### src/rtl/serial_adder.sv
// Bit-serial adder: one full-adder step per clock, LSB first, result after WIDTH steps.
// Optional subtract mode is compiled in with `define SERIAL_ADDER_SUB_EN.
module serial_adder #(
  parameter int WIDTH = 8
) (
  input  logic             i_clk,
  input  logic             i_rst,
  input  logic             i_start,
  input  logic [WIDTH-1:0] i_a,
  input  logic [WIDTH-1:0] i_b,
  input  logic             i_cin,
`ifdef SERIAL_ADDER_SUB_EN
  input  logic             i_sub,
`endif
  output logic             o_busy,
  output logic             o_done,
  output logic [WIDTH-1:0] o_sum,
  output logic             o_cout,
  output logic             o_overflow
);

  localparam int CNT_W = (WIDTH > 2) ? $clog2(WIDTH) : 1;
  localparam logic [CNT_W-1:0] LAST_STEP = CNT_W'(WIDTH - 1);

  typedef enum logic [1:0] {
    S_IDLE = 2'd0,
    S_RUN  = 2'd1,
    S_DONE = 2'd2
  } state_t;

  state_t             r_state;
  state_t             w_state_nxt;
  logic [WIDTH-1:0]   r_a;
  logic [WIDTH-1:0]   r_b;
  logic [WIDTH-1:0]   r_sum;
  logic [CNT_W-1:0]   r_cnt;
  logic               r_carry;
  logic               r_ovf;
  logic               w_accept;
  logic               w_last;
  logic               w_b_bit;
  logic [1:0]         w_fa;
  logic               w_binv;
  logic               w_carry_init;

  // Returns {carry_out, sum_bit} for a single full-adder step.
  function automatic logic [1:0] fa_step(input logic fa_a, input logic fa_b, input logic fa_c);
    return {(fa_a & fa_b) | (fa_a & fa_c) | (fa_b & fa_c), fa_a ^ fa_b ^ fa_c};
  endfunction

`ifdef SERIAL_ADDER_SUB_EN
  logic r_sub;

  always_ff @(posedge i_clk) begin
    if (i_rst) begin
      r_sub <= 1'b0;
    end else if (w_accept) begin
      r_sub <= i_sub;
    end
  end

  assign w_binv       = r_sub;
  // Subtraction is A + ~B + 1, so the carry seed replaces cin.
  assign w_carry_init = i_sub ? 1'b1 : i_cin;
`else
  assign w_binv       = 1'b0;
  assign w_carry_init = i_cin;
`endif

  assign w_accept = (r_state == S_IDLE) && i_start;
  assign w_last   = (r_cnt == LAST_STEP);
  assign w_b_bit  = r_b[0] ^ w_binv;
  assign w_fa     = fa_step(r_a[0], w_b_bit, r_carry);

  always_ff @(posedge i_clk) begin
    if (i_rst) begin
      r_state <= S_IDLE;
    end else begin
      r_state <= w_state_nxt;
    end
  end

  always_comb begin
    w_state_nxt = r_state;
    o_busy      = 1'b0;
    o_done      = 1'b0;
    unique case (r_state)
      S_IDLE: begin
        if (i_start) w_state_nxt = S_RUN;
      end
      S_RUN: begin
        o_busy = 1'b1;
        if (w_last) w_state_nxt = S_DONE;
      end
      S_DONE: begin
        o_done      = 1'b1;
        w_state_nxt = S_IDLE;
      end
      default: w_state_nxt = S_IDLE;
    endcase
  end

  always_ff @(posedge i_clk) begin
    if (i_rst) begin
      r_a     <= '0;
      r_b     <= '0;
      r_sum   <= '0;
      r_cnt   <= '0;
      r_carry <= 1'b0;
      r_ovf   <= 1'b0;
    end else if (w_accept) begin
      r_a     <= i_a;
      r_b     <= i_b;
      r_sum   <= '0;
      r_cnt   <= '0;
      r_carry <= w_carry_init;
      r_ovf   <= 1'b0;
    end else if (r_state == S_RUN) begin
      // Sum bits enter at the MSB so the first (LSB) bit lands in bit 0 after WIDTH shifts.
      r_a     <= r_a >> 1;
      r_b     <= r_b >> 1;
      r_sum   <= {w_fa[0], r_sum[WIDTH-1:1]};
      r_carry <= w_fa[1];
      r_cnt   <= r_cnt + CNT_W'(1);
      if (w_last) r_ovf <= r_carry ^ w_fa[1];
    end
  end

  assign o_sum      = r_sum;
  assign o_cout     = r_carry;
  assign o_overflow = r_ovf;

endmodule

### config.mk
export PLATFORM = ihp-sg13g2
export DESIGN_NAME = serial_adder
export DESIGN_NICKNAME = d
export VERILOG_FILES = /design/src/rtl/serial_adder.sv
export SDC_FILE = /design/constraint.sdc
export NUM_CORES = 1
export LEC_CHECK = 0
export BUFFER_PORTS_ARGS = -buffer_cell sg13g2_buf_4
export CAP_MARGIN = 15
export CORE_MARGIN = 22
export CORE_UTILIZATION = 40
export CTS_BUF_LIST = sg13g2_buf_4
export DETAILED_ROUTE_END_ITERATION = 8
export PLACE_DENSITY_LB_ADDON = 0.2
export SLEW_MARGIN = 5
export SYNTH_ARGS = -nofsm -noshare
export SYNTH_HDL_FRONTEND = slang
export SYNTH_SLANG_ARGS = --single-unit
export TNS_END_PERCENT = 1
### constraint.sdc
create_clock -name i_clk -period 1.1 [get_ports i_clk]
set_input_delay 0.165 -clock i_clk [delete_from_list [all_inputs] [get_ports i_clk]]
set_output_delay 0.165 -clock i_clk [all_outputs]
set_load 0.005 [all_outputs]
==> results.yml, run 1 <==
global_routing:
  grt_start_max_net_pins: 9
  track_usage: 0.0473
  first_global_vias: 1569
  grt_first_pass_wirelength_mm: 9.09
  antenna_violations_before_repair: 0
  gr-total-overflow: 0
floorplanning:
  start_util: 0.423
  ios: 32
  tapcell.inserted: 0
  rows: 22
  floorplan.die.height_um: 132
  design.core.area_um2: 7260
  die_area_um2: 17300
  die_w_um: 132
setup_path:
  cp.required_ns: 0.94
  maximum_fanout_along_the_worst_path: 8
  timing.rr.start: "r_state[1]"
  cp-start-kind: "register"
  critical_path_arrival_ns: 0.85
  timing.critical_path.from: "r_state[1]"
  worst_setup_path_end_kind: "primary output"
  worstSetupPathType: "register to primary output"
sta:
  period_needed_ns: 1.02
  timing.final.max_slew_violations: 0
  drv_fanout: 0
  grt_setup_unrepaired: "false"
  setup-tns-final_ns: 0
  setup_viol: 0
  worst_clock_skew_ns: 0.00312
  report.final.hold_viol_count: 0
  slew-limit-headroom: 0.890
  max_slew.worst_pin.slew_ns: 0.277
  max_freq_ghz: 0.982
  layout_worst_path_cycle_share: 0.925
power:
  worst_vdd_rail_ir_drop_v: 0.00351
  cellPowerDensity_nw_per_um2: 619
  p_leak_nw: 225
  pnr_total_power_mw: 2.42
layout:
  share_of_cells_above_drive_strength_1: 0.171
  flow.area_growth_from_synthesis_pct: 27.1
  diodes: 0
  finalNetCount: 308
routing:
  drtPass1Iterations: 4
  detail_route.wl_per_cell_um: 18.9
  detail_route.wirelength_mm: 5.43
  detail_route.drc_violations: 0
  avgViaCountPerCell: 5.02
  routed-via-count: 1441
  drtAntennaViolNets: 0
  initialDrtViolationCount: 53
place:
  finalWeightedCongestion: 0.500
  hpwlAfterDp_mm: 4.24
  buffer_ports.inserted: 31
clocking:
  clk_root_buffer_cell: "sg13g2_buf_4"
  clk-insertion-delay-late_ns: 0.22
  cts.clk_slew.worst_paths_ns: 0.04
  number_of_clock_sinks: 31
  cts.repair_timing.setup_buffer_count: 0
  cts-root-to-sink-buffers: 2
  cts_made_buffers: 9
  h-tree-depth: 3
  cts_tree: "done"
logic_synthesis:
  ys_top_cells_by_area: "sg13g2_dfrbpq_1 (49%), sg13g2_nor2_1 (13%), sg13g2_a21oi_1 (5.6%), sg13g2_nand2_1 (4.5%), sg13g2_nor2b_1 (3.8%)"
  synth.ff_latch_count: 31
  synth_sequential_area_ratio: 0.495
  synth_largest_area_cell: "sg13g2_dfrbpq_1"
  yosys_warnings: 1
  synth.avg_cell_area_um2: 14.8
  yosys.area.top_type_share: 0.495
  synthCells: 207
  synth_area_um2: 3070
  post_synth_num_cell_types: 27
min_path:
  timing.hold.worst.class: "input port to register"
  worst_hold_launch: "i_rst"
run_status:
  status: "finished clean"
job:
  maxCapViolations: 0
-- cells in the final DEF (no fill, tap or decap) --
cell | netlist | layout
sg13g2_tiehi | 1 | 31
sg13g2_and3_1 | 1 | 1
sg13g2_a22oi_1 | 7 | 7
sg13g2_nand3b_1 | 1 | 1
sg13g2_nor2b_1 | 13 | 13
sg13g2_nor3_2 | 1 | 1
sg13g2_mux2_1 | 1 | 1
sg13g2_a21oi_1 | 19 | 19
sg13g2_nand2b_1 | 2 | 2
sg13g2_nand2b_2 | 1 | 1
sg13g2_buf_1 | 7 | 17
sg13g2_inv_1 | 8 | 9
sg13g2_nand4_1 | 2 | 2
sg13g2_nand2_1 | 19 | 19
sg13g2_nor2_1 | 56 | 56
sg13g2_a21o_1 | 1 | 1
sg13g2_dfrbpq_1 | 31 | 31
sg13g2_buf_4 | 2 | 41
sg13g2_nor4_1 | 9 | 9
sg13g2_o21ai_1 | 11 | 11
sg13g2_and2_1 | 2 | 2
sg13g2_inv_4 | 1 | 1
sg13g2_xnor2_1 | 3 | 3
sg13g2_nand3_1 | 1 | 1
sg13g2_buf_2 | 3 | 5
sg13g2_xor2_1 | 2 | 2
-- metal layers --
metal | vias to the layer above | routed length [um] | global-route usage
Metal1 | 836 | - | -
Metal2 | 598 | 2980 | 0.121
Metal5 | - | 0 | 0
Metal3 | 7 | 2430 | 0.0738
Metal4 | 0 | 23 | 0
-- repair_timing --
action                                  CTS  global route
endpoints found under the hold margin     0             0
gates resized for setup                   1             5
endpoints found under the setup margin    1             2
gates cloned                              0             0
hold buffers                              0             0
-- power by group --
| part | internal (mW) | switching [mW] | total (mW) |
|---|---|---|---|
| logic | 0.110 | 0.117 | 0.227 |
| registers | 1.59 | 0.0343 | 1.63 |
| clock network | 0.301 | 0.262 | 0.563 |
-- worst paths after layout --
path	to	slack (ns)	cells after the start
setup / recovery	o_done	0.08	4
hold reg to reg	o_sum[0]	0.30	2
setup reg to reg	r_a[0]	0.15	5
hold / removal	r_state[1]	0.09	2
-- layout make-up --
class,count,area [um^2]
fill,440,3360
sequential,31,1520
multi-input combinational,152,1340
timing repair buffer,54,633
tie,31,225
clock buffer,9,131
inverter,9,54.4
clock inverter,1,5.44
-- logic make-up after synthesis --
kind of cell	Yosys count	synth area share
other	1	0.00236
buffers and inverters	23	0.0680
muxes	1	0.00591
AOI/OAI and AO/OA	38	0.118
xor gates and xnor gates	5	0.0236
and+or+nand+nor	108	0.288
DFF	31	0.495
-- Yosys cell counts --
master / instances
sg13g2_o21ai_1: 11
sg13g2_nor2_1: 56
sg13g2_a21oi_1: 19
sg13g2_mux2_1: 1
sg13g2_inv_1: 8
sg13g2_buf_1: 7
sg13g2_nand2b_1: 2
sg13g2_nor3_2: 1
sg13g2_nand2b_2: 1
sg13g2_buf_4: 2
sg13g2_dfrbpq_1: 31
sg13g2_and3_1: 1
sg13g2_a22oi_1: 7
sg13g2_nand3b_1: 1
sg13g2_nor2b_1: 13
sg13g2_nand3_1: 1
sg13g2_and2_1: 2
sg13g2_tiehi: 1
sg13g2_nand2_1: 19
sg13g2_xnor2_1: 3
sg13g2_nand4_1: 2
sg13g2_nor4_1: 9
sg13g2_inv_4: 1
sg13g2_a21o_1: 1
sg13g2_buf_8: 2
sg13g2_xor2_1: 2
sg13g2_buf_2: 3
-- per-stage QoR --
| step | hold slack [ns] | utilization | std cells | area (um^2) | setup WS, ns |
|---|---|---|---|---|---|
| 3_5_place_dp | 0.293 | 0.516 | 277 | 3750 | 0.136 |
| 6_report | 0.0878 | 0.537 | 287 | 3900 | 0.0821 |
| 2_1_floorplan | 0.282 | - | 237 | 3290 | 0.243 |
| 4_1_cts | 0.0827 | 0.535 | 287 | 3890 | 0.00878 |
| 5_1_grt | 0.0651 | 0.537 | 287 | 3900 | 0.0000705 |
| 3_3_place_gp | 0.290 | 0.516 | 277 | 3750 | 0.161 |
-- sequential cells by signal, summed over array words and instances (netlist names) --
name and flops:
o_sum 8, r_a 8, r_b 8, r_cnt 3, r_state 2, o_cout 1, o_overflow 1
-- critical path, stage by stage (launching register included) --
cell and delay (ns):
sg13g2_dfrbpq_1 0.21, sg13g2_buf_2 0.11, sg13g2_buf_4 0.11, sg13g2_nor2b_1 0.10
sg13g2_buf_4 0.10
No activity file was read; power rests on OpenSTA's default activity.
==> run 2: changes to the inputs <==
--- a/config.mk
+++ b/config.mk
@@ -9,7 +9,7 @@
 export CAP_MARGIN = 15
 export CORE_MARGIN = 22
 export CORE_UTILIZATION = 40
-export CTS_BUF_LIST = sg13g2_buf_4
+export CTS_BUF_LIST = sg13g2_buf_8
 export DETAILED_ROUTE_END_ITERATION = 8
 export PLACE_DENSITY_LB_ADDON = 0.2
 export SLEW_MARGIN = 5
==> results.yml, run 2 (synthesized netlist as in run 1, its figures left out) <==
run_status:
  status: "finished clean"
power:
  pnr_total_power_mw: 2.77
  p_leak_nw: 225
  cellPowerDensity_nw_per_um2: 697
  worst_vdd_rail_ir_drop_v: 0.00421
global_routing:
  grt_most_used_layer: "Metal2"
  metal2_global_route_usage: 0.120
  first_global_vias: 1566
  grt_first_pass_wirelength_mm: 9.05
  gr-total-overflow: 0
  track_usage: 0.0467
  global_route.usage.metal3: 0.0726
  groute.layer.metal4.usage: 0
  antenna_violations_before_repair: 0
  grt_start_max_net_pins: 9
setup_path:
  timing.rr.start: "r_state[1]"
  maximum_fanout_along_the_worst_path: 7
  rr_endpoint: "r_b[0]"
  cp.required_ns: 0.94
  cp-start-kind: "register"
  timing.reg2reg.setup_slack_ns: 0.14
  crit_chain: "buf_1 -> buf_1 -> nor2b_1 -> buf_4"
  worstSetupPathType: "register to primary output"
  worst_setup_path_end_kind: "primary output"
  reg2reg_depth: 6
  crit_top_cell: "sg13g2_buf_1"
  timing.critical_path.from: "r_state[0]"
  worst-path-buf-inv: 3
  slowest_delay_ns: 0.22
  cp_num_cells: 4
  timing.critical_path.slowest_stage_cell: "sg13g2_dfrbpq_1"
  cp_top_family: "buffers and inverters"
  critical_path_arrival_ns: 0.84
  crit_end: "o_done"
routing:
  drtAntennaViolNets: 0
  metal4WireLength_um: 69
  detail_route.wirelength_mm: 5.37
  metal2_length_mm: 2.92
  avgViaCountPerCell: 5.07
  detailroute.wirelength.metal3_mm: 2.38
  detail_route.drc_violations: 0
  drtPass1Iterations: 4
  initialDrtViolationCount: 46
  detail_route.wl_per_cell_um: 18.7
  routed-via-count: 1455
floorplanning:
  rows: 22
  ios: 32
  start_util: 0.423
  floorplan.die.height_um: 132
  design.core.area_um2: 7260
  die_w_um: 132
  die_area_um2: 17300
  tapcell.inserted: 0
clocking:
  cts_tree: "done"
  clk-insertion-delay-late_ns: 0.17
  cts.clk_slew.worst_paths_ns: 0.02
  h-tree-depth: 3
  cts_made_buffers: 9
  cts-root-to-sink-buffers: 2
  clk_root_buffer_cell: "sg13g2_buf_8"
  number_of_clock_sinks: 31
  cts.repair_timing.setup_buffer_count: 0
min_path:
  timing.hold.worst.class: "input port to register"
layout:
  finalNetCount: 308
  fillCellCount: 429
  multi_input_area_um2: 1340
  diodes: 0
  ff_latch_area_um2: 1520
  fin_util: 0.547
  flow.area_growth_from_synthesis_pct: 29.4
  layout_commonest_cell: "sg13g2_nor2_1"
  layout_common_cells: "sg13g2_nor2_1 (56), sg13g2_buf_4 (31), sg13g2_dfrbpq_1 (31), sg13g2_tiehi (31), sg13g2_buf_1 (21)"
  share_of_cells_above_drive_strength_1: 0.157
sta:
  worst_clock_skew_ns: 0.00255
  slew-limit-headroom: 0.886
  period_needed_ns: 1.01
  setup_viol: 0
  setup-tns-final_ns: 0
  report.final.hold_viol_count: 0
  timing.final.max_slew_violations: 0
  drv_fanout: 0
  grt_setup_unrepaired: "false"
  layout_worst_path_cycle_share: 0.915
  max_freq_ghz: 0.993
  max_slew.worst_pin.slew_ns: 0.287
place:
  buffer_ports.inserted: 31
  finalWeightedCongestion: 0.500
  hpwlAfterDp_mm: 4.24
job:
  maxCapViolations: 0
-- run 2: cell count changes in the layout (fill, tap and decap cells not counted) --
cell,previous run,this run
sg13g2_buf_4,41,31
sg13g2_buf_8,0,9
sg13g2_buf_1,17,21
sg13g2_buf_2,5,2
-- run 2: metrics by stage --
stage | area (um^2) | setup slack [ns] | cells | hold slack [ns]
CTS | 3970 | 0.0255 | 287 | 0.138
floorplan | 3290 | 0.243 | 237 | 0.282
finish | 3970 | 0.0931 | 287 | 0.142
detailed placement | 3750 | 0.136 | 277 | 0.293
global placement | 3750 | 0.161 | 277 | 0.290
global route | 3970 | 0.00794 | 287 | 0.127
-- run 2: worst min path at each step --
stage / startpoint / to / slack (ns) / cells past startpoint
floorplan: o_sum[0] / o_sum[0] / 0.28 / 2
global placement: o_sum[0] / o_sum[0] / 0.29 / 2
detailed placement: o_sum[0] / o_sum[0] / 0.29 / 2
CTS: i_rst / r_state[1] / 0.14 / 2
global route: i_rst / r_state[1] / 0.13 / 2
finish: i_rst / r_state[1] / 0.14 / 2
-- run 2: area by class of cell --
cell class                 count  share of cell area
tie                           31              0.0566
clock inverter                 1             0.00137
clock buffer                   9              0.0534
sequential                    31               0.382
inverter                       9              0.0137
timing repair buffer          54               0.156
multi-input combinational    152               0.336
-- run 2: per-layer routing --
metal   part of all wire  up-vias
Metal4             0.013        2
Metal1                 -      834
Metal2              0.54      602
Metal3              0.44       17
Metal5           0.00075        -
-- run 2: power breakdown --
part           switching (mW)  internal (mW)
registers              0.0341           1.60
logic                   0.117          0.108
clock network           0.310          0.601
-- run 2: timing repair --
item / in CTS / in global routing
hold buffers: 0 / 0
gates resized for setup: 0 / 1
endpoints found under the setup margin: 0 / 1
==> run 3: changes to the inputs <==
==> constraint.sdc (replaced) <==
create_clock -name i_clk -period 1.1 [get_ports i_clk]
set_input_delay 0.055 -clock i_clk [delete_from_list [all_inputs] [get_ports i_clk]]
set_output_delay 0.055 -clock i_clk [all_outputs]
set_load 0.005 [all_outputs]
==> results.yml, run 3 (synthesized netlist as in run 1, its figures left out) <==
run_status:
  status: "finished clean"
setup_path:
  critical_path_arrival_ns: 0.91
  cp_top_family: "buffers and inverters"
  timing.critical_path.slowest_stage_cell: "sg13g2_dfrbpq_1"
  maximum_fanout_along_the_worst_path: 8
  crit_chain: "nand2b_2 -> inv_4 -> buf_1 -> buf_4"
  worst_setup_path_end_kind: "primary output"
  cp-start-kind: "register"
  slowest_delay_ns: 0.21
  cp.required_ns: 1.04
  worst-path-buf-inv: 3
  worstSetupPathType: "register to primary output"
layout:
  share_of_cells_above_drive_strength_1: 0.159
  finalNetCount: 304
  fin_util: 0.543
  fillCellCount: 436
  layout_common_cells: "sg13g2_nor2_1 (56), sg13g2_buf_4 (31), sg13g2_dfrbpq_1 (31), sg13g2_tiehi (31)"
  layout_commonest_cell: "sg13g2_nor2_1"
  diodes: 0
  finish.cell_count_without_fillers: 283
  flow.area_growth_from_synthesis_pct: 28.4
power:
  cellPowerDensity_nw_per_um2: 703
  worst_vdd_rail_ir_drop_v: 0.00503
  p_leak_nw: 223
clocking:
  post_cts.resized_instances: 0
  cts_made_buffers: 9
  cts-root-to-sink-buffers: 2
  cts.repair_timing.setup_buffer_count: 0
  cts_tree: "done"
  hold_buffers: 0
  clk_root_buffer_cell: "sg13g2_buf_8"
  number_of_clock_sinks: 31
  clk-insertion-delay-late_ns: 0.17
  cts.clk_slew.worst_paths_ns: 0.02
  h-tree-depth: 3
global_routing:
  grt_first_pass_wirelength_mm: 8.76
  grt_start_max_net_pins: 9
  antenna_violations_before_repair: 0
  track_usage: 0.0453
  gr-total-overflow: 0
  first_global_vias: 1481
sta:
  setup_viol: 0
  period_needed_ns: 0.966
  drv_fanout: 0
  final_critical_path_setup_slack_ns: 0.134
  max_freq_ghz: 1.03
  grt_setup_unrepaired: "false"
  setup-tns-final_ns: 0
  timing.final.max_slew_violations: 0
  slew-limit-headroom: 0.886
  timing.hold.ws_ns: 0.0538
  max_slew.worst_pin.slew_ns: 0.287
  report.final.hold_viol_count: 0
  layout_worst_path_cycle_share: 0.878
  worst_clock_skew_ns: 0.00267
floorplanning:
  die_w_um: 132
  tapcell.inserted: 0
  ios: 32
  floorplan.die.height_um: 132
  start_util: 0.423
  rows: 22
  die_area_um2: 17300
  design.core.area_um2: 7260
routing:
  initialDrtViolationCount: 56
  detail_route.wl_per_cell_um: 18.9
  avgViaCountPerCell: 5.08
  detail_route.wirelength_mm: 5.34
  drtPass1Iterations: 4
  drtAntennaViolNets: 0
  routed-via-count: 1439
  detail_route.drc_violations: 0
job:
  maxCapViolations: 0
min_path:
  timing.hold.worst.class: "input port to register"
place:
  preCtsSetupSlack_ns: 0.155
  hpwlAfterDp_mm: 4.15
  dp.cells: 273
  finalWeightedCongestion: 0.499
  buffer_ports.inserted: 31
[run 3: cell count changes in the layout (fill, tap and decap cells not counted), sizes merged]
cell  before  now
buf       63   59
[run 3: final timing paths]
check	start	endpoint	slack, ns	depth (start not counted)
max	r_state[1]	o_busy	0.13	4
min	i_rst	r_state[1]	0.05	2
max reg2reg	r_state[0]	r_a[6]	0.15	6
min reg2reg	o_sum[0]	o_sum[0]	0.29	2
[run 3: worst reg2reg max path, stage delays in order, from the launching register on]
cell and delay [ns]:
sg13g2_dfrbpq_1 0.24, sg13g2_buf_2 0.16, sg13g2_buf_1 0.18, sg13g2_nor2_1 0.07, sg13g2_a22oi_1 0.08, sg13g2_nor2_1 0.05, sg13g2_nor2_1 0.05
[run 3: report_power, final]
group          internal (mW)  switching, mW
combinational          0.106          0.115
clock                  0.601          0.318
sequential              1.60         0.0334
total                   2.30          0.467
[run 3: final cells by class]
type,count,area (um^2),share of cell area
clock buffers,9,212,0.0538
multi-input cells,152,1340,0.339
flip-flops and latches,31,1520,0.385
tie cells,31,225,0.0571
clock inverters,1,5.44,0.00138
inverters,9,54.4,0.0138
repair buffers,50,591,0.150
[run 3: routing by layer]
layer,routed length [um],track usage,part of all wire
Metal4,38,0,0.0071
Metal3,2390,0.0720,0.45
Metal5,0,0,0
Metal2,2910,0.114,0.55
[run 3: through the flow]
step | area, um^2 | power (mW)
finish | 3940 | 2.77
global route | 3940 | 2.86
CTS | 3940 | 2.79
detailed placement | 3720 | 1.86
global placement | 3720 | 1.86
floorplan | 3290 | 1.78
